`config.mk`:
```
export PLATFORM = asap7
export DESIGN_NAME = stack_exec
export DESIGN_NICKNAME = d
export VERILOG_FILES = /design/src/rtl/stack_exec.sv
export SDC_FILE = /design/constraint.sdc
export NUM_CORES = 1
export LEC_CHECK = 0
export BUFFER_PORTS_ARGS = -buffer_cell BUFx2_ASAP7_75t_R
export CELL_PAD_IN_SITES_DETAIL_PLACEMENT = 2
export CELL_PAD_IN_SITES_GLOBAL_PLACEMENT = 2
export CORE_UTILIZATION = 40
export CORNER = TC
export DETAILED_ROUTE_END_ITERATION = 12
export GPL_TIMING_DRIVEN = 0
export PLACE_DENSITY = 0.95
export SYNTH_ARGS = -nofsm -noshare
export SYNTH_HDL_FRONTEND = slang
export SYNTH_SLANG_ARGS = --single-unit
```
`constraint.sdc`:
```
# times in ps, capacitances in fF
create_clock -name clk_i -period 1520 [get_ports clk_i]
set_input_delay 228 -clock clk_i [delete_from_list [all_inputs] [get_ports clk_i]]
set_output_delay 228 -clock clk_i [all_outputs]
set_load 2 [all_outputs]
```
`src/rtl/stack_exec.sv`:
```
// Execute sequencer for the tiny_cpu data stack: accepts one instruction at a time,
// drives the stack's push/pop/d ports and keeps a shadow depth to catch over/underflow.
module stack_exec #(
    parameter int WIDTH     = 16,
    parameter int DEPTH_MAX = 15
) (
    input  logic             clk_i,
    input  logic             reset_i,
    input  logic             instr_valid_i,
    output logic             instr_ready_o,
    input  logic [3:0]       opcode_i,
    input  logic [WIDTH-1:0] imm_i,
    output logic             stk_push_o,
    output logic             stk_pop_o,
    output logic             stk_load_o,
    output logic [WIDTH-1:0] stk_d_o,
    input  logic [WIDTH-1:0] stk_qtop_i,
    input  logic [WIDTH-1:0] stk_qnext_i,
    output logic             out_valid_o,
    output logic [WIDTH-1:0] out_data_o,
    output logic [3:0]       depth_o,
    output logic             busy_o,
    output logic             err_ovf_o,
    output logic             err_unf_o,
    output logic             err_ill_o
);

    localparam logic [2:0] S_IDLE  = 3'd0;
    localparam logic [2:0] S_POP1  = 3'd1;
    localparam logic [2:0] S_POP2  = 3'd2;
    localparam logic [2:0] S_PUSH1 = 3'd3;
    localparam logic [2:0] S_PUSH2 = 3'd4;
    localparam logic [2:0] S_WAIT  = 3'd5;

    localparam logic [3:0] OP_NOP   = 4'h0;
    localparam logic [3:0] OP_PUSHI = 4'h1;
    localparam logic [3:0] OP_POP   = 4'h2;
    localparam logic [3:0] OP_ADD   = 4'h3;
    localparam logic [3:0] OP_SUB   = 4'h4;
    localparam logic [3:0] OP_AND   = 4'h5;
    localparam logic [3:0] OP_OR    = 4'h6;
    localparam logic [3:0] OP_XOR   = 4'h7;
    localparam logic [3:0] OP_DUP   = 4'h8;
    localparam logic [3:0] OP_SWAP  = 4'h9;
    localparam logic [3:0] OP_OUT   = 4'hA;

    localparam logic [3:0] DMAX = 4'(DEPTH_MAX);

    logic [2:0]       state_q, state_d;
    logic [3:0]       op_q, op_d;
    logic [WIDTH-1:0] r_q, r_d;
    logic [WIDTH-1:0] b_q, b_d;
    logic [3:0]       depth_q, depth_d;
    logic             out_valid_q, out_valid_d;
    logic [WIDTH-1:0] out_data_q, out_data_d;
    logic             err_ovf_q, err_ovf_d;
    logic             err_unf_q, err_unf_d;
    logic             err_ill_q, err_ill_d;

    logic             accept;
    logic             need1, need2, grows, ill;
    logic             unf, ovf, ok;
    logic [WIDTH-1:0] alu;

    assign accept = instr_valid_i && (state_q == S_IDLE);

    always_comb begin
        need1 = 1'b0;
        need2 = 1'b0;
        grows = 1'b0;
        ill   = 1'b0;
        alu   = '0;
        case (opcode_i)
            OP_NOP:   ;
            OP_PUSHI: grows = 1'b1;
            OP_POP:   need1 = 1'b1;
            OP_ADD:   begin need2 = 1'b1; alu = stk_qnext_i + stk_qtop_i; end
            OP_SUB:   begin need2 = 1'b1; alu = stk_qnext_i - stk_qtop_i; end
            OP_AND:   begin need2 = 1'b1; alu = stk_qnext_i & stk_qtop_i; end
            OP_OR:    begin need2 = 1'b1; alu = stk_qnext_i | stk_qtop_i; end
            OP_XOR:   begin need2 = 1'b1; alu = stk_qnext_i ^ stk_qtop_i; end
            OP_DUP:   begin need1 = 1'b1; grows = 1'b1; end
            OP_SWAP:  need2 = 1'b1;
            OP_OUT:   need1 = 1'b1;
            default:  ill = 1'b1;
        endcase
    end

    assign unf = (need1 && depth_q == 4'd0) || (need2 && depth_q < 4'd2);
    assign ovf = grows && (depth_q == DMAX);
    assign ok  = accept && !unf && !ovf && !ill;

    always_comb begin
        state_d     = state_q;
        op_d        = op_q;
        r_d         = r_q;
        b_d         = b_q;
        out_valid_d = 1'b0;
        out_data_d  = out_data_q;
        err_ovf_d   = err_ovf_q | (accept && ovf);
        err_unf_d   = err_unf_q | (accept && unf);
        err_ill_d   = err_ill_q | (accept && ill);
        depth_d     = depth_q + {3'b000, stk_push_o} - {3'b000, stk_pop_o};
        case (state_q)
            S_IDLE: begin
                if (ok) begin
                    op_d = opcode_i;
                    b_d  = stk_qnext_i;
                    case (opcode_i)
                        OP_PUSHI: begin r_d = imm_i;      state_d = S_PUSH1; end
                        OP_DUP:   begin r_d = stk_qtop_i; state_d = S_PUSH1; end
                        OP_POP:   state_d = S_POP1;
                        OP_SWAP:  begin r_d = stk_qtop_i; state_d = S_POP1; end
                        OP_OUT:   begin out_valid_d = 1'b1; out_data_d = stk_qtop_i; end
                        OP_ADD, OP_SUB, OP_AND, OP_OR, OP_XOR: begin
                            r_d     = alu;
                            state_d = S_POP1;
                        end
                        default: ;
                    endcase
                end
            end
            S_POP1:  state_d = (op_q == OP_POP) ? S_WAIT : S_POP2;
            S_POP2:  state_d = S_PUSH1;
            S_PUSH1: state_d = (op_q == OP_SWAP) ? S_PUSH2 : S_WAIT;
            S_PUSH2: state_d = S_WAIT;
            S_WAIT:  state_d = S_IDLE;
            default: state_d = S_IDLE;
        endcase
    end

    always_ff @(posedge clk_i) begin
        if (reset_i) begin
            state_q     <= S_IDLE;
            op_q        <= OP_NOP;
            r_q         <= '0;
            b_q         <= '0;
            depth_q     <= '0;
            out_valid_q <= 1'b0;
            out_data_q  <= '0;
            err_ovf_q   <= 1'b0;
            err_unf_q   <= 1'b0;
            err_ill_q   <= 1'b0;
        end else begin
            state_q     <= state_d;
            op_q        <= op_d;
            r_q         <= r_d;
            b_q         <= b_d;
            depth_q     <= depth_d;
            out_valid_q <= out_valid_d;
            out_data_q  <= out_data_d;
            err_ovf_q   <= err_ovf_d;
            err_unf_q   <= err_unf_d;
            err_ill_q   <= err_ill_d;
        end
    end

    // PUSH1 carries the result (or old top for SWAP), PUSH2 the old second entry
    assign stk_pop_o     = (state_q == S_POP1) || (state_q == S_POP2);
    assign stk_push_o    = (state_q == S_PUSH1) || (state_q == S_PUSH2);
    assign stk_load_o    = 1'b0;
    assign stk_d_o       = (state_q == S_PUSH1) ? r_q :
                           (state_q == S_PUSH2) ? b_q : '0;
    assign instr_ready_o = (state_q == S_IDLE);
    assign busy_o        = !instr_ready_o;
    assign out_valid_o   = out_valid_q;
    assign out_data_o    = out_data_q;
    assign depth_o       = depth_q;
    assign err_ovf_o     = err_ovf_q;
    assign err_unf_o     = err_unf_q;
    assign err_ill_o     = err_ill_q;

endmodule
```
==> metrics.txt, run 1 <==
internal power summed over all cells 0.0001275 W; Crit path arrival time 758 ps; crit path buf inv count 2; Setup violations, final 0; via count 7206; post-route antenna net violation count 0; first-pass GRT wire length 3780 um; routability cong. 0.5895; sequential fraction of design power 36.3%; Clk Latency, worst-skew pair 63 ps; Die Y 16.49 um; Final HPWL DP 2046 um; power density of the placed cells 2096 nW/um2; Async SR Flop Fraction 0%; post-synthesis net count 765; violation count after the first detailed-routing iteration 140; total length of routed wires 2496 um; die footprint 272.0 um2; R2R depth 10; register-to-register setup slack 1153 ps; DRT Pass-1 Iters 4; Setup Total Neg Slack 0 ps; Placed Cells incl. Taps 893; critical path capture point type flip-flop; maximum level of the CTS H-tree 3; peak supply drop 0.6059 mV; Final Slew Violations 0; largest net degree at the start of global routing 13; count of antenna diodes in the layout 0; cell with the largest stage delay on the worst path OR5x1_ASAP7_75t_R; cells traversed along the worst timing path BUFx6f, OR2x2, OR3x1, BUFx2, AND2x2, XNOR2x2, FAx1, OR5x1, OA211x2, OR5x1, AO211x2, OA211x2, AO21x2, XOR2x2, AO21x1; net switching power 0.00007101 W; combinational fraction of design power 43.3%; post-layout net count 855; Die X 16.49 um; clock-pin slew on the worst setup and hold paths 22 ps; detailed-route wire length per cell 2.746 um; initial core utilization 40.72%; sequential element share of the synthesized area 21.87%; share of cells above drive strength 1 43.34%; Post-CTS Repair Setup Buffers 0; type of the worst min-delay path flip-flop to flip-flop; worst reg2reg path startpoint state_q[2]$_SDFFE_PP0P_; number of flip-flops and latches in the synthesized netlist 63; commonest register cell after synthesis DFFHQNx1_ASAP7_75t_R; number of warnings printed during yosys synthesis 1; Crit path max-delay family simple AND/OR/NAND/NOR gates; fraction of power spent switching nets 35.75%; DRC errors left 0; number of standard cells after synthesis 708; peak fanout along the critical path 10; number of input and output port buffers inserted 79; instance count on the critical path 15; Req. time, crit path 1570 ps; Worst Hold Endpoint r_q[12]$_SDFFE_PP0P_; final standard cell count with taps included and fillers excluded 909; worst hold path cell count 1; total grt overflow 0; reported max-cap violation count 0; start point of the worst hold path r_q[12]$_SDFFE_PP0P_; global router's overall resource usage 11.15%; clock buffer count from CTS 9; Avg Vias per Cell 7.927; portion of total power attributed to the clock network 20.4%; per-instance average area after synthesis 0.1187 um2; shortest period the worst path allows 708.4 ps; crit start category input port; CTS Hold Bufs 0; post-CTS resize count 0; core region area 206.3 um2; crit share post-route 46.61%; final count of hold timing violations 0; stage delay of the slowest cell on the critical path 54 ps; run status completed; R2R Path End out_data_o[6]$_SDFFE_PP0P_; maximum root-to-sink buffer count 2; maximum clock frequency 1412 MHz; headroom to the max-slew limit 68.56%; number of sinks on the clock net 63; count of unique library cells instantiated by Yosys 45; CP Class input port to flip-flop; number of placement rows 53; setup clock skew after layout 4.613 ps; Synth Cell Area 84.01 um2; unrepaired setup endpoints after global routing false; slew at the pin closest to its max-slew limit 100.6 ps; Root Driver BUFx4_ASAP7_75t_R; I/O pin count 100; Layout Area Growth over Synthesis 12.83%; TritonCTS clock tree done; Leakage Power 82.76 nW; vias in the first global route 7017
==> placed cells by master (no fill, tap or decap), drive strengths merged, types with 5 or more instances in the layout <==
cell type  count
AND4          11
OA211         54
NAND2         83
OA21          26
OAI22         16
BUF          155
XNOR2         29
AND2          23
XOR2          11
AO221         20
OR4           17
OR5            8
AO22           8
OR3           21
OR2           22
NAND3          5
DFFHQN        63
AOI21         15
OAI21          7
NOR2          23
INV           62
AO32           7
OA31           8
AND3          29
AO21          55
==> Yosys cell counts, drive strengths merged (8+ instances only) <==
cell / number / area, um2
AND2: 23 / 2.070
AND3: 29 / 2.537
AND4: 11 / 1.123
AO21: 55 / 4.841
AO22: 8 / 1.050
AO221: 20 / 2.916
AOI21: 15 / 1.750
BUF: 65 / 5.118
DFFHQN: 63 / 18.37
INV: 57 / 2.508
NAND2: 83 / 7.319
NOR2: 23 / 2.012
OA21: 26 / 2.654
OA211: 54 / 6.299
OA31: 8 / 1.750
OAI22: 16 / 2.333
OR2: 22 / 1.925
OR3: 21 / 1.852
OR4: 17 / 1.735
OR5: 8 / 0.9331
XNOR2: 29 / 4.666
XOR2: 11 / 1.764
==> state kept, by name, summed over array words and instances (netlist names) <==
name / count
b_q: 16
out_data_o: 16
depth_o: 4
r_q: 16
state_q: 3
out_valid_o: 1
err_ill_o: 1
err_ovf_o: 1
err_unf_o: 1
op_q: 4
==> power by group through the flow <==
stage               sequential, W   clock, W  combinational, W
finish                  0.0000720  0.0000406         0.0000860
detailed placement      0.0000743          0         0.0000856
global route            0.0000727  0.0000425         0.0000899
floorplan               0.0000730          0         0.0000711
global placement        0.0000739          0         0.0000832
CTS                     0.0000721  0.0000409         0.0000860
==> stage by stage <==
step / power, W / utilization, % / instance area [um2] / worst slack (ps) / hold slack, ps
finish: 0.0001986 / 45.94 / 94.78 / 811.6 / 64.72
global placement: 0.0001571 / 45.01 / 92.86 / 755.7 / 66.02
detailed placement: 0.0001599 / 45.01 / 92.86 / 748.8 / 65.54
global route: 0.0002050 / 45.94 / 94.78 / 805.4 / 68.47
CTS: 0.0001990 / 45.94 / 94.78 / 819.1 / 65.40
floorplan: 0.0001442 / - / 84.01 / 788.5 / 62.90
==> logic make-up (layout without fill, tap and decap cells) <==
family                     count (synthesis)  after routing  share of synthesized area (%)
AOI/OAI and AO/OA                        229            229                          32.84
xor gates and xnor gates                  40             40                          7.654
adders and majority gates                  6              6                          1.111
buffers and inverters                    122            217                          9.077
DFF                                       63             63                          21.87
other                                      1              1                        0.05207
and+or+nand+nor                          247            247                          27.40
==> metal layers <==
layer  share of wire (%)  wire, um  global-route usage (%)  vias up
M6                     0         0                       0        0
M3                    51      1261                   24.02      438
M4                   8.5       211                   1.949       77
M5                   3.6        91                   3.009        0
M7                     0         0                       0        -
M1                     -         -                       -     2712
M2                    37       932                   24.84     3979
==> layout make-up <==
| type | instances | area [um2] |
|---|---|---|
| Inverter | 57 | 2.508 |
| Timing Repair Buffer | 79 | 5.759 |
| Buffer | 65 | 5.118 |
| Fill cell | 1402 | 111.5 |
| Clock buffer | 11 | 1.473 |
| Sequential cell | 63 | 18.37 |
| Tap cell | 106 | 3.091 |
| Clock inverter | 5 | 0.4520 |
| Multi-Input combinational cell | 522 | 57.97 |
| Tie cell | 1 | 0.04374 |
==> how the worst max path moves through the flow <==
stage / from / endpoint / slack (ps)
floorplan: opcode_i[1] / r_q[10]$_SDFFE_PP0P_ / 788
global placement: opcode_i[1] / r_q[10]$_SDFFE_PP0P_ / 756
detailed placement: opcode_i[1] / r_q[10]$_SDFFE_PP0P_ / 749
CTS: opcode_i[1] / r_q[10]$_SDFFE_PP0P_ / 819
global route: opcode_i[1] / r_q[14]$_SDFFE_PP0P_ / 805
finish: opcode_i[1] / r_q[10]$_SDFFE_PP0P_ / 812
Note: power is estimated with default switching activity, not from simulation.
==> inputs of run 2 (changes only) <==
--- a/config.mk
+++ b/config.mk
@@ -8,11 +8,11 @@
 export BUFFER_PORTS_ARGS = -buffer_cell BUFx2_ASAP7_75t_R
 export CELL_PAD_IN_SITES_DETAIL_PLACEMENT = 2
 export CELL_PAD_IN_SITES_GLOBAL_PLACEMENT = 2
-export CORE_UTILIZATION = 40
+export CORE_UTILIZATION = 37
 export CORNER = TC
 export DETAILED_ROUTE_END_ITERATION = 12
 export GPL_TIMING_DRIVEN = 0
-export PLACE_DENSITY = 0.95
+export PLACE_DENSITY = 0.9
 export SYNTH_ARGS = -nofsm -noshare
 export SYNTH_HDL_FRONTEND = slang
 export SYNTH_SLANG_ARGS = --single-unit
==> constraint.sdc (replaced) <==
# times in ps, capacitances in fF
create_clock -name clk_i -period 680 [get_ports clk_i]
set_input_delay 102 -clock clk_i [delete_from_list [all_inputs] [get_ports clk_i]]
set_output_delay 102 -clock clk_i [all_outputs]
set_load 2 [all_outputs]
==> run 2 against run 1 <==
Net effect: register-to-register slack lost 840 ps; critical path type unchanged; clock power rose to 3.0 times the previous value; routed wire length is 4.2% lower; largest cell class unchanged; sequential share of layout area is 0.18 points lower.
==> metrics.txt, run 2 (synthesis results as in run 1) <==
I/O pin count 100 (unchanged); worst hold path cell count 1 (unchanged); clock buffer count from CTS 9 (unchanged); portion of total power attributed to the clock network 25.6% (+5.2 points); most common cell after layout, fill and taps aside BUFx2_ASAP7_75t_R; crit share post-route 85.46%; count of antenna diodes in the layout 0 (unchanged); peak supply drop 1.885 mV (+210%); R2R Path End out_data_o[15]$_SDFFE_PP0P_; Clk Latency, worst-skew pair 63 ps (about the same); Setup violations, final 0 (unchanged); DRC errors left 0 (unchanged); worst reg2reg path startpoint state_q[2]$_SDFFE_PP0P_; setup clock skew after layout 4.244 ps (-0.3691 ps); Final Slew Violations 0 (unchanged); CTS Hold Bufs 0 (unchanged); R2R depth 10 (unchanged); Die Y 17.07 um (+3.5%); post-layout net count 855 (unchanged); post-route antenna net violation count 0 (unchanged); start point of the worst hold path r_q[12]$_SDFFE_PP0P_; detailed-route wire length per cell 2.620 um (-4.6%); clock-pin slew on the worst setup and hold paths 21 ps (about the same); Root Driver BUFx4_ASAP7_75t_R; net switching power 0.0001530 W (+120%); core region area 222.9 um2 (+8.0%); crit start category input port; Post-CTS Repair Setup Buffers 0 (unchanged); violation count after the first detailed-routing iteration 176 (+26%); share of cells above drive strength 1 43.34% (unchanged); Final HPWL DP 1953 um (-4.5%); largest net degree at the start of global routing 12 (-1); reported max-cap violation count 0 (unchanged); Die X 17.07 um (+3.5%); slew at the pin closest to its max-slew limit 96.57 ps (-4.042 ps); power density of the placed cells 4929 nW/um2 (+140%); Leakage Power 84.11 nW (+1.6%); total length of routed wires 2392 um (-4.2%); Worst Hold Margin 66.30 ps (+1.584 ps); routability cong. 0.5834 (-1.0%); Worst Hold Endpoint r_q[12]$_SDFFE_PP0P_; sequential fraction of design power 34.1% (-2.2 points); Layout Area Growth over Synthesis 13.88%; peak fanout along the critical path 10 (unchanged); TritonCTS clock tree done; Avg Vias per Cell 7.770 (-2.0%); internal power summed over all cells 0.0003185 W (+150%); total grt overflow 0 (unchanged); maximum level of the CTS H-tree 3 (unchanged); unrepaired setup endpoints after global routing false; first-pass GRT wire length 3647 um (-3.5%); fraction of power spent switching nets 32.45% (-3.3 points); shortest period the worst path allows 581.1 ps; number of sinks on the clock net 63 (unchanged); type of the worst min-delay path flip-flop to flip-flop; CP Class input port to flip-flop; Setup Total Neg Slack 0 ps (unchanged); number of placement rows 55 (+3.8%); maximum clock frequency 1721 MHz; vias in the first global route 6865 (-2.2%); initial core utilization 37.68% (-3.0 points); global router's overall resource usage 10.02% (-1.1 points); headroom to the max-slew limit 69.82% (+1.3 points); DRT Pass-1 Iters 4 (unchanged); Setup Slack @ Placement 34.83 ps (-713.9 ps); Crit path arrival time 630 ps (-129 ps); run status completed; commonest cells after routing, fill and taps aside BUFx2_ASAP7_75t_R (135), NAND2x1_ASAP7_75t_R (82), DFFHQNx1_ASAP7_75t_R (63); maximum root-to-sink buffer count 2 (unchanged); critical path capture point type flip-flop; number of input and output port buffers inserted 79 (unchanged); Req. time, crit path 728 ps (-841 ps); via count 7094 (-1.6%); register-to-register setup slack 315 ps (-838 ps); combinational fraction of design power 40.3% (-3.0 points); PnR worst setup slack 98.86 ps (-712.7 ps); die footprint 291.3 um2 (+7.1%); layout filler cell count 1464 (+4.4%); post-CTS resize count 0 (unchanged); final count of hold timing violations 0 (unchanged)
## run 2: how the worst max path moves through the flow
stage	start	end	slack, ps
2_1_floorplan	opcode_i[1]	r_q[10]$_SDFFE_PP0P_	74
3_3_place_gp	opcode_i[1]	r_q[10]$_SDFFE_PP0P_	38
3_5_place_dp	opcode_i[1]	r_q[10]$_SDFFE_PP0P_	35
4_1_cts	opcode_i[1]	r_q[10]$_SDFFE_PP0P_	106
5_1_grt	opcode_i[1]	r_q[10]$_SDFFE_PP0P_	92
6_report	opcode_i[1]	r_q[10]$_SDFFE_PP0P_	99
## run 2: critical path, stage by stage
cell and delay [ps]:
BUFx6f_ASAP7_75t_R 17, OR2x2_ASAP7_75t_R 35, OR3x1_ASAP7_75t_R 38, BUFx2_ASAP7_75t_R 37, AND2x2_ASAP7_75t_R 29, XNOR2x2_ASAP7_75t_R 31
FAx1_ASAP7_75t_R 40, OR5x1_ASAP7_75t_R 54, OA211x2_ASAP7_75t_R 38, OR5x1_ASAP7_75t_R 45, AO211x2_ASAP7_75t_R 26, OA211x2_ASAP7_75t_R 37
AO21x2_ASAP7_75t_R 35, XOR2x2_ASAP7_75t_R 38, AO21x1_ASAP7_75t_R 18
## run 2: stage by stage
stage                     utilization [%]  instance area (um2)  power (W)  std cells
final                               42.92                95.67  0.0004716        913
after floorplan                         -                84.01  0.0003221        708
after global placement              41.71                92.98  0.0003525        897
after CTS                           42.92                95.67  0.0004736        913
after detailed placement            41.71                92.98  0.0003554        897
after global routing                42.92                95.67  0.0004873        913
## run 2: routing by layer
metal / track usage (%) / vias up / routed length, um
M1: - / 2712 / -
M2: 23.06 / 3952 / 953
M3: 21.09 / 359 / 1180
M4: 1.528 / 71 / 173
M5: 2.728 / 0 / 84
M6: 0 / 0 / 0
M7: 0 / - / 0
## run 2: layout make-up
type,instances,area (um2),share of cell area [%]
repair buffers,79,5.759,6.020
clock buffers,15,2.624,2.743
flip-flops and latches,63,18.37,19.20
plain buffers,65,5.118,5.349
tie cells,1,0.04374,0.04572
multi-input cells,522,57.97,60.59
well taps,110,3.208,3.353
inverters,57,2.508,2.621
clock inverters,1,0.07290,0.07620
## run 2: power groups by stage
stage	combinational [W]	clock (W)	sequential, W
6_report	0.000190	0.000121	0.000161
5_1_grt	0.000200	0.000126	0.000162
4_1_cts	0.000191	0.000122	0.000161
3_5_place_dp	0.000190	0	0.000166
3_3_place_gp	0.000187	0	0.000165
2_1_floorplan	0.000159	0	0.000163
==> inputs of run 3 (changes only) <==
--- a/config.mk
+++ b/config.mk
@@ -8,6 +8,7 @@
 export BUFFER_PORTS_ARGS = -buffer_cell BUFx2_ASAP7_75t_R
 export CELL_PAD_IN_SITES_DETAIL_PLACEMENT = 2
 export CELL_PAD_IN_SITES_GLOBAL_PLACEMENT = 2
+export CORE_ASPECT_RATIO = 0.8
 export CORE_UTILIZATION = 37
 export CORNER = TC
 export DETAILED_ROUTE_END_ITERATION = 12
==> run 3 against run 2 <==
Net effect: sequential share of layout area grew 0.21 points; worst setup slack better by 3.7 ps; hold slack improved by 2.1 ps; critical path depth unchanged.
==> metrics.txt, run 3 (synthesis results as in run 1) <==
Root Driver BUFx4_ASAP7_75t_R; slew at the pin closest to its max-slew limit 96.94 ps (+0.3731 ps); Setup violations, final 0 (unchanged); crit path buf inv count 2 (unchanged); Final Slew Violations 0 (unchanged); I/O pin count 100 (unchanged); maximum clock frequency 1732 MHz (+0.64%); total grt overflow 0 (unchanged); Setup Slack @ Placement 34.88 ps (+0.04060 ps); post-CTS resize count 0 (unchanged); routability cong. 0.5731 (-1.8%); total routed wire length on the M2 layer 1092 um (+15%); share of cells above drive strength 1 43.34% (unchanged); vias in the first global route 6799 (-0.96%); stage delay of the slowest cell on the critical path 54 ps (about the same); total M3 wirelength after detailed routing 1109 um (-6.0%); maximum level of the CTS H-tree 3 (unchanged); M4 wirelength from detailed routing 169 um (-2.3%); Die X 18.85 um (+10%); cells traversed along the worst timing path BUFx6f, OR2x2, OR3x1, BUFx2, AND2x2, XNOR2x2, FAx1, OR5x1, OA211x2, OR5x1, AO211x2, OA211x2, AO21x2, XOR2x2, AO21x1; Setup Total Neg Slack 0 ps (unchanged); Req. time, crit path 731 ps (+3 ps); most common cell after layout, fill and taps aside BUFx2_ASAP7_75t_R; number of placement rows 49 (-11%); post-layout net count 855 (unchanged); type of the worst min-delay path flip-flop to flip-flop; number of input and output port buffers inserted 79 (unchanged); CTS Hold Bufs 0 (unchanged); unrepaired setup endpoints after global routing false; headroom to the max-slew limit 69.71% (-0.12 points); shortest period the worst path allows 577.5 ps (-3.671 ps); largest net degree at the start of global routing 12 (unchanged); count of antenna diodes in the layout 0 (unchanged); final core utilization 42.59% (-0.33 points); crit share post-route 84.92% (-0.54 points); global router's overall resource usage 10.09% (+0.069 points); clock-pin slew on the worst setup and hold paths 22 ps (about the same); Final HPWL DP 1988 um (+1.8%); cell area reported after detailed placement 92.63 um2 (-0.38%); run status completed; PnR worst setup slack 102.5 ps (+3.671 ps); Crit path max-delay family simple AND/OR/NAND/NOR gates; DRT Pass-1 Iters 4 (unchanged); peak supply drop 1.350 mV (-28%); layout filler cell count 1468 (+0.27%); Post-Layout Inst Area 94.62 um2 (-1.1%); power density of the placed cells 4720 nW/um2 (-4.2%); clock buffer count from CTS 9 (unchanged); core region area 222.2 um2 (-0.33%); die footprint 291.7 um2 (+0.12%); Worst Hold Margin 68.45 ps (+2.147 ps); commonest cells after routing, fill and taps aside BUFx2_ASAP7_75t_R (135), NAND2x1_ASAP7_75t_R (82), DFFHQNx1_ASAP7_75t_R (63); maximum root-to-sink buffer count 2 (unchanged); final count of hold timing violations 0 (unchanged); first-pass GRT wire length 3706 um (+1.6%); cell with the largest stage delay on the worst path OR5x1_ASAP7_75t_R; via count 7210 (+1.6%); Crit path arrival time 629 ps (about the same); Leakage Power 82.88 nW (-1.5%); number of sinks on the clock net 63 (unchanged); initial core utilization 37.81% (+0.13 points); Die Y 15.48 um (-9.3%); crit start category input port; Avg Vias per Cell 8.002 (+3.0%); peak fanout along the critical path 10 (unchanged); detailed-route wire length per cell 2.719 um (+3.8%); Post-CTS Repair Setup Buffers 0 (unchanged); setup clock skew after layout 3.882 ps (-0.3613 ps); Clk Latency, worst-skew pair 64 ps (about the same); CP Class input port to flip-flop; critical path capture point type flip-flop; total length of routed wires 2450 um (+2.4%); violation count after the first detailed-routing iteration 159 (-9.7%); post-route antenna net violation count 0 (unchanged); TritonCTS clock tree done; DRC errors left 0 (unchanged); reported max-cap violation count 0 (unchanged); Layout Area Growth over Synthesis 12.63%
run 3: cell types whose count changed in the layout (fill, tap and decap cells not counted):
cell                change
INVx5_ASAP7_75t_R       +1
INVx3_ASAP7_75t_R       +1
BUFx24_ASAP7_75t_R      -2
run 3: cell type report:
cell class,instances,area (um2),share of cell area [%]
Timing Repair Buffer,79,5.759,6.086
Clock inverter,3,0.2479,0.2619
Tie cell,1,0.04374,0.04622
Clock buffer,13,1.750,1.849
Sequential cell,63,18.37,19.41
Buffer,65,5.118,5.408
Tap cell,98,2.858,3.020
Multi-Input combinational cell,522,57.97,61.26
Inverter,57,2.508,2.650
run 3: worst paths after layout:
check	start	endpoint	slack (ps)	cells after the start
hold reg to reg	r_q[12]$_SDFFE_PP0P_	r_q[12]$_SDFFE_PP0P_	68	1
setup reg to reg	state_q[2]$_SDFFE_PP0P_	out_data_o[1]$_SDFFE_PP0P_	312	10
setup / recovery	opcode_i[1]	r_q[10]$_SDFFE_PP0P_	103	15
hold / removal	r_q[12]$_SDFFE_PP0P_	r_q[12]$_SDFFE_PP0P_	68	1
run 3: power breakdown:
group | total [W] | internal (W) | switching [W] | leakage, nW
Combinational | 0.000191 | 0.0000974 | 0.0000938 | 66.3
Sequential | 0.000161 | 0.000143 | 0.0000185 | 14.0
Clock | 0.0000941 | 0.0000506 | 0.0000435 | 2.58
Total | 0.000447 | 0.000291 | 0.000156 | 82.9
run 3: stage by stage:
stage | std cells | power (W)
after detailed placement | 885 | 0.0003567
after global placement | 885 | 0.0003536
after global routing | 901 | 0.0004611
after floorplan | 708 | 0.0003221
after CTS | 901 | 0.0004469
final | 901 | 0.0004467
run 3: routing by layer:
metal  vias to the layer above  GRT usage [%]  part of all wire [%]
M3                         354          19.20                    45
M4                          66          1.875                   6.9
M2                        4079          25.19                    45
M7                           -              0                     0
M1                        2711              -                     -
M5                           0          2.705                   3.3
M6                           0              0                     0
